## src/rtl/fork_join_if.sv

```systemverilog
// Handshake and branch-engine signal bundle for the fork/join sequencer.
// The slave modport is the sequencer; the master modport is the launcher plus branch engines.
interface fork_join_if #(
  parameter int NUM_BR = 2,
  parameter int TO_W   = 8
);
  localparam int FW = (NUM_BR > 1) ? $clog2(NUM_BR) : 1;

  logic              go_valid;
  logic              go_ready;
  logic [1:0]        go_mode;
  logic [TO_W-1:0]   go_timeout;
  logic [NUM_BR-1:0] br_start;
  logic [NUM_BR-1:0] br_done;
  logic [NUM_BR-1:0] br_kill;
  logic              join_valid;
  logic              join_ready;
  logic [FW-1:0]     join_first;
  logic [NUM_BR-1:0] join_mask;
  logic              join_timeout;
  logic              busy;

  modport slave (
    input  go_valid, go_mode, go_timeout, br_done, join_ready,
    output go_ready, br_start, br_kill, join_valid, join_first, join_mask, join_timeout, busy
  );

  modport master (
    output go_valid, go_mode, go_timeout, br_done, join_ready,
    input  go_ready, br_start, br_kill, join_valid, join_first, join_mask, join_timeout, busy
  );
endinterface

```

## src/rtl/fork_join_ctrl.sv

```systemverilog
// Fork/join sequencer: one start pulse to NUM_BR branch engines, then a join report
// with ALL / ANY / NONE semantics, optional timeout kill, and drain of the stragglers.
module fork_join_ctrl #(
  parameter int NUM_BR = 2,
  parameter int TO_W   = 8
) (
  input  logic       clk,
  input  logic       rst,
  fork_join_if.slave fj
);
  localparam int FW = (NUM_BR > 1) ? $clog2(NUM_BR) : 1;
  localparam logic [1:0] MODE_ALL  = 2'd0;
  localparam logic [1:0] MODE_ANY  = 2'd1;
  localparam logic [1:0] MODE_NONE = 2'd2;

  typedef enum logic [1:0] {ST_IDLE, ST_RUN, ST_REPORT, ST_DRAIN} state_t;

  state_t            state_q, state_d;
  logic [1:0]        mode_q, mode_d;
  logic [TO_W-1:0]   limit_q, limit_d;
  logic [TO_W-1:0]   cnt_q, cnt_d;
  logic [NUM_BR-1:0] done_q, done_d;
  logic              first_seen_q, first_seen_d;
  logic [FW-1:0]     first_idx_q, first_idx_d;
  logic              go_ready_q, go_ready_d;
  logic              busy_q, busy_d;
  logic [NUM_BR-1:0] br_start_q, br_start_d;
  logic              join_valid_q, join_valid_d;
  logic              join_timeout_q, join_timeout_d;
  logic [FW-1:0]     join_first_q, join_first_d;
  logic [NUM_BR-1:0] join_mask_q, join_mask_d;

  logic [NUM_BR-1:0] done_in;
  logic [NUM_BR-1:0] acc;
  logic [NUM_BR-1:0] lowest_hot;
  logic [NUM_BR-1:0] kill_c;
  logic [FW-1:0]     lowest_idx;
  logic              all_done;
  logic              join_cond;
  logic              limit_hit;
  logic              kill_fire;

  // Done pulses only count once a run is in flight; stale ones in IDLE are dropped.
  assign done_in   = (state_q == ST_IDLE) ? '0 : fj.br_done;
  assign acc       = done_q | done_in;
  assign all_done  = &acc;
  assign limit_hit = (limit_q != '0) && (cnt_q == limit_q);
  assign kill_fire = (state_q == ST_RUN) && limit_hit && !join_cond;

  genvar gi;
  generate
    for (gi = 0; gi < NUM_BR; gi++) begin : g_br
      if (gi == 0) begin : g_lo0
        assign lowest_hot[gi] = done_in[gi];
      end else begin : g_lo
        assign lowest_hot[gi] = done_in[gi] & ~(|done_in[gi-1:0]);
      end
      assign kill_c[gi] = kill_fire & ~acc[gi];
    end
  endgenerate

  always_comb begin
    lowest_idx = '0;
    for (int i = 0; i < NUM_BR; i++) begin
      if (lowest_hot[i]) begin
        lowest_idx = lowest_idx | FW'(i);
      end
    end
  end

  always_comb begin
    case (mode_q)
      MODE_ANY:  join_cond = |acc;
      MODE_NONE: join_cond = 1'b1;
      default:   join_cond = all_done;
    endcase
  end

  always_comb begin
    state_d        = state_q;
    mode_d         = mode_q;
    limit_d        = limit_q;
    cnt_d          = cnt_q;
    done_d         = done_q;
    first_seen_d   = first_seen_q;
    first_idx_d    = first_idx_q;
    br_start_d     = '0;
    join_valid_d   = join_valid_q;
    join_timeout_d = join_timeout_q;
    join_first_d   = join_first_q;
    join_mask_d    = join_mask_q;

    case (state_q)
      ST_IDLE: begin
        if (fj.go_valid && go_ready_q) begin
          state_d      = ST_RUN;
          mode_d       = (fj.go_mode == 2'd3) ? MODE_ALL : fj.go_mode;
          limit_d      = fj.go_timeout;
          cnt_d        = TO_W'(1);
          done_d       = '0;
          first_seen_d = 1'b0;
          first_idx_d  = '0;
          br_start_d   = '1;
        end
      end

      ST_RUN: begin
        done_d = acc;
        cnt_d  = cnt_q + TO_W'(1);
        if (!first_seen_q && (|done_in)) begin
          first_seen_d = 1'b1;
          first_idx_d  = lowest_idx;
        end
        // The join condition takes priority over a timeout landing in the same cycle.
        if (join_cond) begin
          state_d        = ST_REPORT;
          join_valid_d   = 1'b1;
          join_timeout_d = 1'b0;
          join_first_d   = first_seen_q ? first_idx_q : lowest_idx;
          join_mask_d    = acc;
        end else if (limit_hit) begin
          state_d        = ST_REPORT;
          join_valid_d   = 1'b1;
          join_timeout_d = 1'b1;
          join_first_d   = '0;
          join_mask_d    = acc;
        end
      end

      ST_REPORT: begin
        done_d = acc;
        if (fj.join_ready) begin
          join_valid_d   = 1'b0;
          join_timeout_d = 1'b0;
          join_first_d   = '0;
          join_mask_d    = '0;
          state_d        = (join_timeout_q || all_done) ? ST_IDLE : ST_DRAIN;
        end
      end

      ST_DRAIN: begin
        done_d = acc;
        if (all_done) begin
          state_d = ST_IDLE;
        end
      end

      default: state_d = ST_IDLE;
    endcase

    go_ready_d = (state_d == ST_IDLE);
    busy_d     = (state_d != ST_IDLE);
  end

  always_ff @(posedge clk or posedge rst) begin
    if (rst) begin
      state_q        <= ST_IDLE;
      mode_q         <= MODE_ALL;
      limit_q        <= '0;
      cnt_q          <= '0;
      done_q         <= '0;
      first_seen_q   <= 1'b0;
      first_idx_q    <= '0;
      go_ready_q     <= 1'b0;
      busy_q         <= 1'b0;
      br_start_q     <= '0;
      join_valid_q   <= 1'b0;
      join_timeout_q <= 1'b0;
      join_first_q   <= '0;
      join_mask_q    <= '0;
    end else begin
      state_q        <= state_d;
      mode_q         <= mode_d;
      limit_q        <= limit_d;
      cnt_q          <= cnt_d;
      done_q         <= done_d;
      first_seen_q   <= first_seen_d;
      first_idx_q    <= first_idx_d;
      go_ready_q     <= go_ready_d;
      busy_q         <= busy_d;
      br_start_q     <= br_start_d;
      join_valid_q   <= join_valid_d;
      join_timeout_q <= join_timeout_d;
      join_first_q   <= join_first_d;
      join_mask_q    <= join_mask_d;
    end
  end

  assign fj.go_ready     = go_ready_q;
  assign fj.busy         = busy_q;
  assign fj.br_start     = br_start_q;
  assign fj.br_kill      = kill_c;
  assign fj.join_valid   = join_valid_q;
  assign fj.join_timeout = join_timeout_q;
  assign fj.join_first   = join_first_q;
  assign fj.join_mask    = join_mask_q;

endmodule

```

## src/flat_wrapper.sv

```systemverilog
// flat-port wrapper written by rule: the top's interface ports become plain ports
module fork_join_ctrl_flat 
#(
  parameter int NUM_BR = 2,
  parameter int TO_W   = 8
)
  (clk, rst, fj_go_valid, fj_go_mode, fj_go_timeout, fj_br_done, fj_join_ready, fj_go_ready, fj_br_start, fj_br_kill, fj_join_valid, fj_join_first, fj_join_mask, fj_join_timeout, fj_busy);
  fork_join_if #(.NUM_BR(NUM_BR), .TO_W(TO_W)) fj_i ();
  input  logic clk;
  input  logic rst;
  input wire logic [$bits(fj_i.go_valid)-1:0] fj_go_valid;
  input wire logic [$bits(fj_i.go_mode)-1:0] fj_go_mode;
  input wire logic [$bits(fj_i.go_timeout)-1:0] fj_go_timeout;
  input wire logic [$bits(fj_i.br_done)-1:0] fj_br_done;
  input wire logic [$bits(fj_i.join_ready)-1:0] fj_join_ready;
  output wire logic [$bits(fj_i.go_ready)-1:0] fj_go_ready;
  output wire logic [$bits(fj_i.br_start)-1:0] fj_br_start;
  output wire logic [$bits(fj_i.br_kill)-1:0] fj_br_kill;
  output wire logic [$bits(fj_i.join_valid)-1:0] fj_join_valid;
  output wire logic [$bits(fj_i.join_first)-1:0] fj_join_first;
  output wire logic [$bits(fj_i.join_mask)-1:0] fj_join_mask;
  output wire logic [$bits(fj_i.join_timeout)-1:0] fj_join_timeout;
  output wire logic [$bits(fj_i.busy)-1:0] fj_busy;
  assign fj_i.go_valid = fj_go_valid;
  assign fj_i.go_mode = fj_go_mode;
  assign fj_i.go_timeout = fj_go_timeout;
  assign fj_i.br_done = fj_br_done;
  assign fj_i.join_ready = fj_join_ready;
  assign fj_go_ready = fj_i.go_ready;
  assign fj_br_start = fj_i.br_start;
  assign fj_br_kill = fj_i.br_kill;
  assign fj_join_valid = fj_i.join_valid;
  assign fj_join_first = fj_i.join_first;
  assign fj_join_mask = fj_i.join_mask;
  assign fj_join_timeout = fj_i.join_timeout;
  assign fj_busy = fj_i.busy;
  fork_join_ctrl #(.NUM_BR(NUM_BR), .TO_W(TO_W)) u_core (.clk(clk), .rst(rst), .fj(fj_i));
endmodule
```

## config.mk

```make
export PLATFORM = asap7
export DESIGN_NAME = fork_join_ctrl_flat
export DESIGN_NICKNAME = d
export VERILOG_FILES = /design/src/rtl/fork_join_if.sv /design/src/rtl/fork_join_ctrl.sv /design/src/flat_wrapper.sv
export SDC_FILE = /design/constraint.sdc
export NUM_CORES = 1
export LEC_CHECK = 0
export BUFFER_PORTS_ARGS = -buffer_cell BUFx2_ASAP7_75t_R
export CAP_MARGIN = 30
export CORE_ASPECT_RATIO = 0.9
export CORE_MARGIN = 1
export CORE_UTILIZATION = 25
export CORNER = BC
export DETAILED_ROUTE_END_ITERATION = 8
export SLEW_MARGIN = 0
export SYNTH_ARGS = -nofsm -noshare
export SYNTH_HDL_FRONTEND = slang
export SYNTH_SLANG_ARGS = --single-unit
```

## constraint.sdc

```tcl
# times in ps, capacitances in fF
create_clock -name clk -period 240 [get_ports clk]
set_input_delay 60 -clock clk [delete_from_list [all_inputs] [get_ports clk]]
set_output_delay 60 -clock clk [all_outputs]
set_load 2 [all_outputs]
```

## asap7_excerpts/config.mk

```make
# Some lines of asap7/config.mk
# A value set with ?= is a default, which the design's own settings replace.
export DONT_USE_CELLS          = *x1p*_ASAP7* *xp*_ASAP7*
export DONT_USE_CELLS          += SDF* ICG*
export PLACE_DENSITY ?= 0.60
export MIN_ROUTING_LAYER       ?= M2
export MIN_CLK_ROUTING_LAYER   ?= M4
export MAX_ROUTING_LAYER       ?= M7
```

## asap7_excerpts/tech.lef

```lef
# Some lines of asap7/lef/asap7_tech_1x_201209.lef
LAYER M2
  TYPE ROUTING ;
  DIRECTION HORIZONTAL ;
  WIDTH 0.018 ;
  PITCH 0.045 0.036 ;
END M2
LAYER M3
  TYPE ROUTING ;
  DIRECTION VERTICAL ;
  PITCH 0.036 ;
  WIDTH 0.018 ;
END M3
LAYER M4
  TYPE ROUTING ;
  DIRECTION HORIZONTAL ;
  PITCH 0.048 ;
  WIDTH 0.024 ;
END M4
LAYER M5
  TYPE ROUTING ;
  DIRECTION VERTICAL ;
  PITCH 0.048 ;
  WIDTH 0.024 ;
END M5
LAYER M6
  TYPE ROUTING ;
  DIRECTION HORIZONTAL ;
  PITCH 0.064 ;
  WIDTH 0.032 ;
END M6
LAYER M7
  TYPE ROUTING ;
  DIRECTION VERTICAL ;
  PITCH 0.064 ;
  WIDTH 0.032 ;
  TYPE ROUTING ;
  DIRECTION VERTICAL ;
END M7
# Some lines of asap7/lef/asap7sc7p5t_28_R_1x_220121a.lef
SITE asap7sc7p5t
  CLASS CORE ;
  SIZE 0.054 BY 0.270 ;
END asap7sc7p5t
```

## asap7_excerpts/setRC.tcl

```tcl
# Some lines of asap7/setRC.tcl
# Resistance in kohm and capacitance in fF, per um of wire. Final timing uses extracted values instead.
set_layer_rc -layer M2 -resistance 4.62311E-02 -capacitance 1.84542E-01
set_layer_rc -layer M3 -resistance 3.63251E-02 -capacitance 1.53955E-01
set_layer_rc -layer M4 -resistance 2.03083E-02 -capacitance 1.89434E-01
set_layer_rc -layer M5 -resistance 1.93005E-02 -capacitance 1.71593E-01
set_layer_rc -layer M6 -resistance 1.18619E-02 -capacitance 1.76146E-01
set_layer_rc -layer M7 -resistance 1.25311E-02 -capacitance 1.47030E-01
set_wire_rc -signal -resistance 3.23151E-02 -capacitance 1.73323E-01
set_wire_rc -clock -resistance 5.13971E-02 -capacitance 1.44549E-01
```

## asap7_excerpts/cells.lib

```liberty
/* Excerpt of the cell library that the flow read, with its values unchanged. It holds, for a
   selection of cell families, the type with the most instances after synthesis. Some cells of the
   worst setup path after synthesis are included. Some of that path's arcs have their delay table,
   in full. Units and nominal conditions, the same in each file, are given once. Everything else is
   left out. */
/* asap7/lib/NLDM/asap7sc7p5t_AO_RVT_FF_nldm_211120.lib.gz */
library (asap7sc7p5t_AO_RVT_FF_nldm_211120) {
  delay_model : table_lookup;
  capacitive_load_unit (1,ff);
  leakage_power_unit : "1pW";
  time_unit : "1ps";
  voltage_unit : "1V";
  input_threshold_pct_fall : 50;
  input_threshold_pct_rise : 50;
  nom_temperature : 0;
  nom_voltage : 0.77;
  output_threshold_pct_fall : 50;
  output_threshold_pct_rise : 50;
  slew_lower_threshold_pct_fall : 10;
  slew_lower_threshold_pct_rise : 10;
  slew_upper_threshold_pct_fall : 90;
  slew_upper_threshold_pct_rise : 90;
  operating_conditions (PVT_0P77V_0C) {
    process : 1;
    temperature : 0;
    voltage : 0.77;
  }
  cell (AO21x1_ASAP7_75t_R) {
    area : 0.08748;
    leakage_power () {
      value : 82.0151;
    }
    pin (Y) {
      direction : output;
      function : "(A1 * A2) + (B)";
      max_capacitance : 46.08;
    }
    pin (A1) {
      direction : input;
      capacitance : 0.620008;
      rise_capacitance : 0.620008;
      fall_capacitance : 0.611597;
    }
    pin (A2) {
      direction : input;
      capacitance : 0.634173;
      rise_capacitance : 0.634173;
      fall_capacitance : 0.634001;
    }
    pin (B) {
      direction : input;
      capacitance : 0.634463;
      rise_capacitance : 0.626818;
      fall_capacitance : 0.634463;
    }
  }
}
/* asap7/lib/NLDM/asap7sc7p5t_INVBUF_RVT_FF_nldm_220122.lib.gz */
library (asap7sc7p5t_INVBUF_RVT_FF_nldm_211120) {
  cell (INVx1_ASAP7_75t_R) {
    area : 0.04374;
    leakage_power () {
      value : 32.6162;
    }
    pin (Y) {
      direction : output;
      function : "!A";
      max_capacitance : 46.08;
    }
    pin (A) {
      direction : input;
      capacitance : 0.683716;
      rise_capacitance : 0.683678;
      fall_capacitance : 0.683716;
    }
  }
}
/* asap7/lib/NLDM/asap7sc7p5t_OA_RVT_FF_nldm_211120.lib.gz */
library (asap7sc7p5t_OA_RVT_FF_nldm_211120) {
  cell (OA21x2_ASAP7_75t_R) {
    area : 0.10206;
    leakage_power () {
      value : 118.393;
    }
    pin (Y) {
      direction : output;
      function : "(A1 * B) + (A2 * B)";
      max_capacitance : 92.16;
    }
    pin (A1) {
      direction : input;
      capacitance : 0.618357;
      rise_capacitance : 0.61012;
      fall_capacitance : 0.618357;
    }
    pin (A2) {
      direction : input;
      capacitance : 0.64849;
      rise_capacitance : 0.64849;
      fall_capacitance : 0.648421;
    }
    pin (B) {
      direction : input;
      capacitance : 0.636321;
      rise_capacitance : 0.636321;
      fall_capacitance : 0.629252;
    }
  }
}
/* asap7/lib/NLDM/asap7sc7p5t_SIMPLE_RVT_FF_nldm_211120.lib.gz */
library (asap7sc7p5t_SIMPLE_RVT_FF_nldm_250407) {
  lu_table_template (delay_template_7x7) {
    variable_1 : input_net_transition;
    variable_2 : total_output_net_capacitance;
  }
  cell (AND2x2_ASAP7_75t_R) {
    area : 0.08748;
    pin (Y) {
      direction : output;
      function : "(A * B)";
      max_capacitance : 92.16;
      timing () {
        related_pin : "B";
        timing_sense : positive_unate;
        timing_type : combinational;
        cell_rise (delay_template_7x7) {
          index_1 ("5, 10, 20, 40, 80, 160, 320");
          index_2 ("1.44, 2.88, 5.76, 11.52, 23.04, 46.08, 92.16");
          values ( \
            "14.5526, 17.064, 21.3821, 29.3052, 44.6323, 75.0805, 135.871", \
            "16.0074, 18.5079, 22.8394, 30.7643, 46.0984, 76.553, 137.348", \
            "18.674, 21.1732, 25.5252, 33.439, 48.7714, 79.2408, 140.036", \
            "22.2, 24.7497, 29.1523, 37.1895, 52.5519, 83.0027, 143.811", \
            "26.787, 29.3834, 33.8191, 41.8233, 57.2419, 87.7866, 148.593", \
            "32.2677, 35.0826, 39.6322, 47.6557, 62.9111, 93.4601, 154.605", \
            "38.3376, 41.5458, 46.4652, 54.6509, 69.957, 100.328, 161.188" \
          );
        }
      }
    }
    pin (A) {
      direction : input;
      capacitance : 0.565527;
      rise_capacitance : 0.565527;
      fall_capacitance : 0.554236;
    }
    pin (B) {
      direction : input;
      capacitance : 0.577011;
      rise_capacitance : 0.576139;
      fall_capacitance : 0.577011;
    }
  }
  cell (NAND2x1_ASAP7_75t_R) {
    area : 0.08748;
    cell_leakage_power : 73.0228;
    leakage_power () {
      value : 73.0228;
    }
    pin (Y) {
      direction : output;
      function : "(!A) + (!B)";
      max_capacitance : 46.08;
    }
    pin (A) {
      direction : input;
      capacitance : 1.07898;
      rise_capacitance : 1.07898;
      fall_capacitance : 1.04531;
    }
    pin (B) {
      direction : input;
      capacitance : 1.08055;
      rise_capacitance : 1.07894;
      fall_capacitance : 1.08055;
    }
  }
}
/* asap7/lib/NLDM/asap7sc7p5t_SEQ_RVT_FF_nldm_220123.lib */
library (asap7sc7p5t_SEQ_RVT_FF_nldm_220123) {
  lu_table_template (delay_template_7x7) {
    variable_1 : input_net_transition;
    variable_2 : total_output_net_capacitance;
  }
  cell (DFFASRHQNx1_ASAP7_75t_R) {
    area : 0.37908;
    leakage_power () {
      value : 190.671;
    }
    pin (QN) {
      direction : output;
      function : "IQN";
      max_capacitance : 46.08;
      timing () {
        related_pin : "CLK";
        timing_sense : non_unate;
        timing_type : rising_edge;
        cell_rise (delay_template_7x7) {
          index_1 ("5, 10, 20, 40, 80, 160, 320");
          index_2 ("0.72, 1.44, 2.88, 5.76, 11.52, 23.04, 46.08");
          values ( \
            "36.9439, 40.4758, 46.3054, 55.9834, 72.4464, 103.23, 163.707", \
            "38.459, 42.001, 47.8334, 57.5094, 74.0094, 104.727, 165.441", \
            "41.1668, 44.7092, 50.5411, 60.2201, 76.7139, 107.432, 168.159", \
            "45.1073, 48.6359, 54.4694, 64.1477, 80.6348, 111.372, 172.001", \
            "50.24, 53.786, 59.6159, 69.2883, 85.7843, 116.456, 177.253", \
            "56.9003, 60.432, 66.263, 75.9417, 92.3965, 123.158, 183.723", \
            "64.9872, 68.507, 74.3301, 83.9773, 100.474, 131.281, 191.669" \
          );
        }
      }
    }
    pin (CLK) {
      direction : input;
      capacitance : 0.503152;
      rise_capacitance : 0.503152;
      fall_capacitance : 0.502958;
    }
    pin (D) {
      direction : input;
      capacitance : 0.623429;
      rise_capacitance : 0.623429;
      fall_capacitance : 0.620511;
    }
    pin (RESETN) {
      direction : input;
      capacitance : 0.802909;
      rise_capacitance : 0.802909;
      fall_capacitance : 0.800303;
    }
    pin (SETN) {
      direction : input;
      capacitance : 1.16446;
      rise_capacitance : 1.16211;
      fall_capacitance : 1.16446;
    }
    ff (IQN,IQNN) {
      clear : "!SETN";
      clocked_on : "CLK";
      next_state : "!D";
      preset : "!RESETN";
    }
  }
}
```

; ---- Cells and area after synthesis, for the excerpt's cell types
[synth_cells_by_type]
columns = lib_cell, n, total_area_um2
row1 = DFFASRHQNx1, 32, 12.131
row2 = INVx1, 25, 1.094
row3 = NAND2x1, 17, 1.487
row4 = OA21x2, 11, 1.123
row5 = AO21x1, 11, 0.962
row6 = AND2x2, 9, 0.787
row7 = types not in the excerpt (27), 72, 8.427
row8 = total, 177, 26.011

; ---- Worst setup path after synthesis, arc by arc
; OpenSTA, ideal clock, no wires.
[synth_launch]
kind = register to output
launch_clk_at_ps = 0.0
[synth_arcs]
columns = lib_cell, pins, edge_in_out, in_slew_ps, output_load_fF, arc_delay_ps, t_out_ps
row1 = DFFASRHQNx1, CLK -> QN, rise -> rise, 0.0, 3.39, 46.5, 46.5
row2 = XNOR2x2, B -> Y, rise -> rise, 30.4, 0.63, 25.0, 71.5
row3 = AND4x1, D -> Y, rise -> rise, 7.0, 0.63, 21.4, 92.9
row4 = AND4x2, D -> Y, rise -> rise, 9.9, 4.12, 32.5, 125.4
row5 = AND3x1, C -> Y, rise -> rise, 20.3, 1.15, 20.6, 146.0
row6 = AND2x2, B -> Y, rise -> rise, 11.9, 2.00, 17.5, 163.5
[synth_capture]
arrival_time_ps = 163.5
t_required_ps = 180.0
setup_slack_ps = 16.5

==> results.ini <==
[floorplanning]
start_util = 0.257
fp.dieW_um = 12.8
core_um2 = 101
num_io_pins = 27
die_h_um = 11.7
num_rows = 35
die-area_um2 = 149

[clock_tree]
clockBufferDepth = 2
numCtsBuffers = 5
clock_tree.root_cell = BUFx4
cts-htree-levels = 2
cts.sinks = 32
hold_buffers = 0
path_clk_slew_ps = 15
clock_latency_ps = 40
cts_tree = built

[route]
routedWlPerCell_um = 1.49
wl_m4_um = 40
drt-initial-drc-count = 52
drc_errors = 0
antenna_left = 0
drt-vias-per-instance = 5.60
vias = 1865
drt-m2-wl_um = 224
totalWireLength_um = 497
dr_wl_m3_um = 221
top_layer = M5
dr.pass1.iters = 2

[placed_design]
dp.cells = 316
port_buffers = 26
place.gp.congestion = 0.514
dpl-instance-area_um2 = 32.2
dp_hpwl_um = 379

[pwr]
peakVddDrop_mv = 9.01
power_mw = 1.16
leakage_nw = 16.9
powerDensity_mw_per_mm2 = 34300

[worst_setup_path]
crit_chain = BUFx3 -> AND4x1 -> AOI211x1 -> AND4x2 -> AND3x1 -> AND2x2 -> BUFx3
critPathRequiredTime_ps = 180
crit_type = reg2out
r2r_slack_ps = 32
ff2ff_path_depth = 7
crit_fanout = 2
critPathLaunchType = register
cpMaxStageDelayCell = DFFASRHQNx1
cpPeakStageDelay_ps = 48
rr_startpoint = u_core.state_q[1]
path_common_cell = BUFx3
path_delay_family = simple AND/OR/NAND/NOR gates
critPathArrivalTime_ps = 208
crit_path_end_kind = output port
r2r-end = u_core.limit_q[4]
path_buf_inv = 2

[global_route]
grt_pass1_vias = 1782
grt.overflow.total = 0
grt_pass1_wl_um = 827
grt_max_degree = 33
grt_usage = 0.0425

[cells_and_area]
fin_nets = 278
multi_input_area_um2 = 11.9
drive_gt1_frac = 0.384
regArea_um2 = 12.1
area_delta_synth_final_pct = 30.1
antennaDiodeCount = 0
layout.cell_area.non_filler_um2 = 33.8
fillerInstances = 517
layoutNonFillerInstCount = 333

[min_path]
whs_endpoint = u_core.limit_q[1]
holdPathStages = 2
worstHoldStart = fj_go_timeout[1]
hp-class = in2reg

[synth]
synth_warnings = 1
synth.avg_cell_area_um2 = 0.147
synth_area_um2 = 26.0
synth_top_cells_by_count = DFFASRHQNx1, INVx1, NAND2x1, AO21x1, OA21x2
synthArstFlopShare = 1.00
netlist.area_leader.share = 0.466
ys_ff_latch = 32
seq_area_frac_synth = 0.466
synthCells = 177
synth_area_leader_cell = DFFASRHQNx1
ys_top_cells_by_area = DFFASRHQNx1, NAND2x1, OA21x2
synth_most_common_cell = DFFASRHQNx1
ys_types = 33
ys.flop_type = DFFASRHQNx1

[sta]
relSlewSlack = 0.758
finalWorstSetupSlack_ps = -28.4
worst_pin_slew_ps = 77.5
fin_crit_ps = 268
finalMaxSlewViolations = 0
rsz0062_at_grt = true
setup_viol = 2
tns_ps = -56.8
whs_ps = 32.5
fmax_mhz = 3730
fin_skew_ps = 2.22
fin_crit_sh = 1.12
hold_viol_final = 0

[status]
violations = negative setup slack
status = finished, violations left

[flow_run]
max-cap-violations = 0

==> flip-flops by register name (all words and copies together), names as in the netlist <==
register                cells
u_core.limit_q              8
u_core.fj.br_start          1
u_core.fj.join_timeout      1
u_core.fj.join_valid        1
u_core.state_q              2
u_core.first_seen_q         1
u_core.fj.busy              1
u_core.cnt_q                8
u_core.fj.join_mask         2
u_core.fj.join_first        1
u_core.done_q               2
u_core.first_idx_q          1
u_core.fj.go_ready          1
u_core.mode_q               2
==> cell type report <==
| type | instances | area share |
|---|---|---|
| timing repair buffer | 54 | 0.129 |
| tie | 32 | 0.0414 |
| clock buffer | 8 | 0.0246 |
| multi-input combinational | 111 | 0.352 |
| sequential | 32 | 0.358 |
| tap | 70 | 0.0603 |
| inverter | 26 | 0.0340 |
==> stage by stage <==
| stage | util | setup WS [ps] |
|---|---|---|
| global placement | 0.319 | 3.21 |
| finish | 0.335 | -28.4 |
| global route | 0.335 | -34.1 |
| detailed placement | 0.319 | 1.64 |
| floorplan | - | 16.5 |
| CTS | 0.333 | -28.4 |
==> repair_timing <==
action | CTS | global route
gates resized for setup | 2 | 0
endpoints found under the setup margin | 2 | 2
pin swaps | 5 | 1
setup buffers | 7 | 2
gates cloned | 0 | 0
==> per-layer routing <==
| layer | up-vias | GRT usage |
|---|---|---|
| M6 | 0 | 0 |
| M7 | - | 0 |
| M2 | 1035 | 0.104 |
| M4 | 12 | 0.0200 |
| M5 | 0 | 0.00748 |
| M1 | 728 | - |
| M3 | 90 | 0.0770 |
==> layout by cell type, fill, tap and decap left out, drive strengths merged, types with 2 or more instances in the layout <==
| cell | Yosys | final |
|---|---|---|
| AO21 | 12 | 12 |
| XNOR2 | 8 | 8 |
| AOI21 | 2 | 2 |
| INV | 26 | 26 |
| NOR2 | 5 | 5 |
| AND4 | 5 | 5 |
| OR4 | 3 | 3 |
| OAI21 | 7 | 7 |
| AO32 | 4 | 4 |
| OA211 | 2 | 2 |
| AND2 | 9 | 9 |
| OA21 | 11 | 11 |
| OR3 | 6 | 6 |
| OR2 | 2 | 2 |
| TIEHI | 1 | 32 |
| AND3 | 7 | 7 |
| AOI211 | 3 | 3 |
| DFFASRHQN | 32 | 32 |
| XOR2 | 2 | 2 |
| NAND2 | 18 | 18 |
| BUF | 7 | 62 |
==> worst max path at each step <==
| stage | startpoint | end | slack [ps] | cells past startpoint |
|---|---|---|---|---|
| after floorplan | u_core.cnt_q[3] | fj_br_kill[0] | 17 | 5 |
| after global placement | u_core.cnt_q[2] | fj_br_kill[0] | 3 | 6 |
| after detailed placement | u_core.cnt_q[2] | fj_br_kill[0] | 2 | 6 |
| after CTS | u_core.limit_q[6] | fj_br_kill[0] | -28 | 6 |
| after global routing | u_core.limit_q[6] | fj_br_kill[0] | -34 | 6 |
| final | u_core.limit_q[0] | fj_br_kill[0] | -28 | 7 |
==> logic make-up after synthesis <==
group,synth area share
xor+xnor,0.0622
other cells,0.00168
compound gates,0.197
simple gates,0.198
buf+inv,0.0740
flops,0.466
==> report_power, final <==
part           leakage, nW  total, mW  switching [mW]  internal [mW]
clock                0.620      0.145          0.0664         0.0790
sequential            3.64      0.387          0.0739          0.313
combinational         12.6      0.628           0.290          0.339
(Power assumes the default switching activity.)
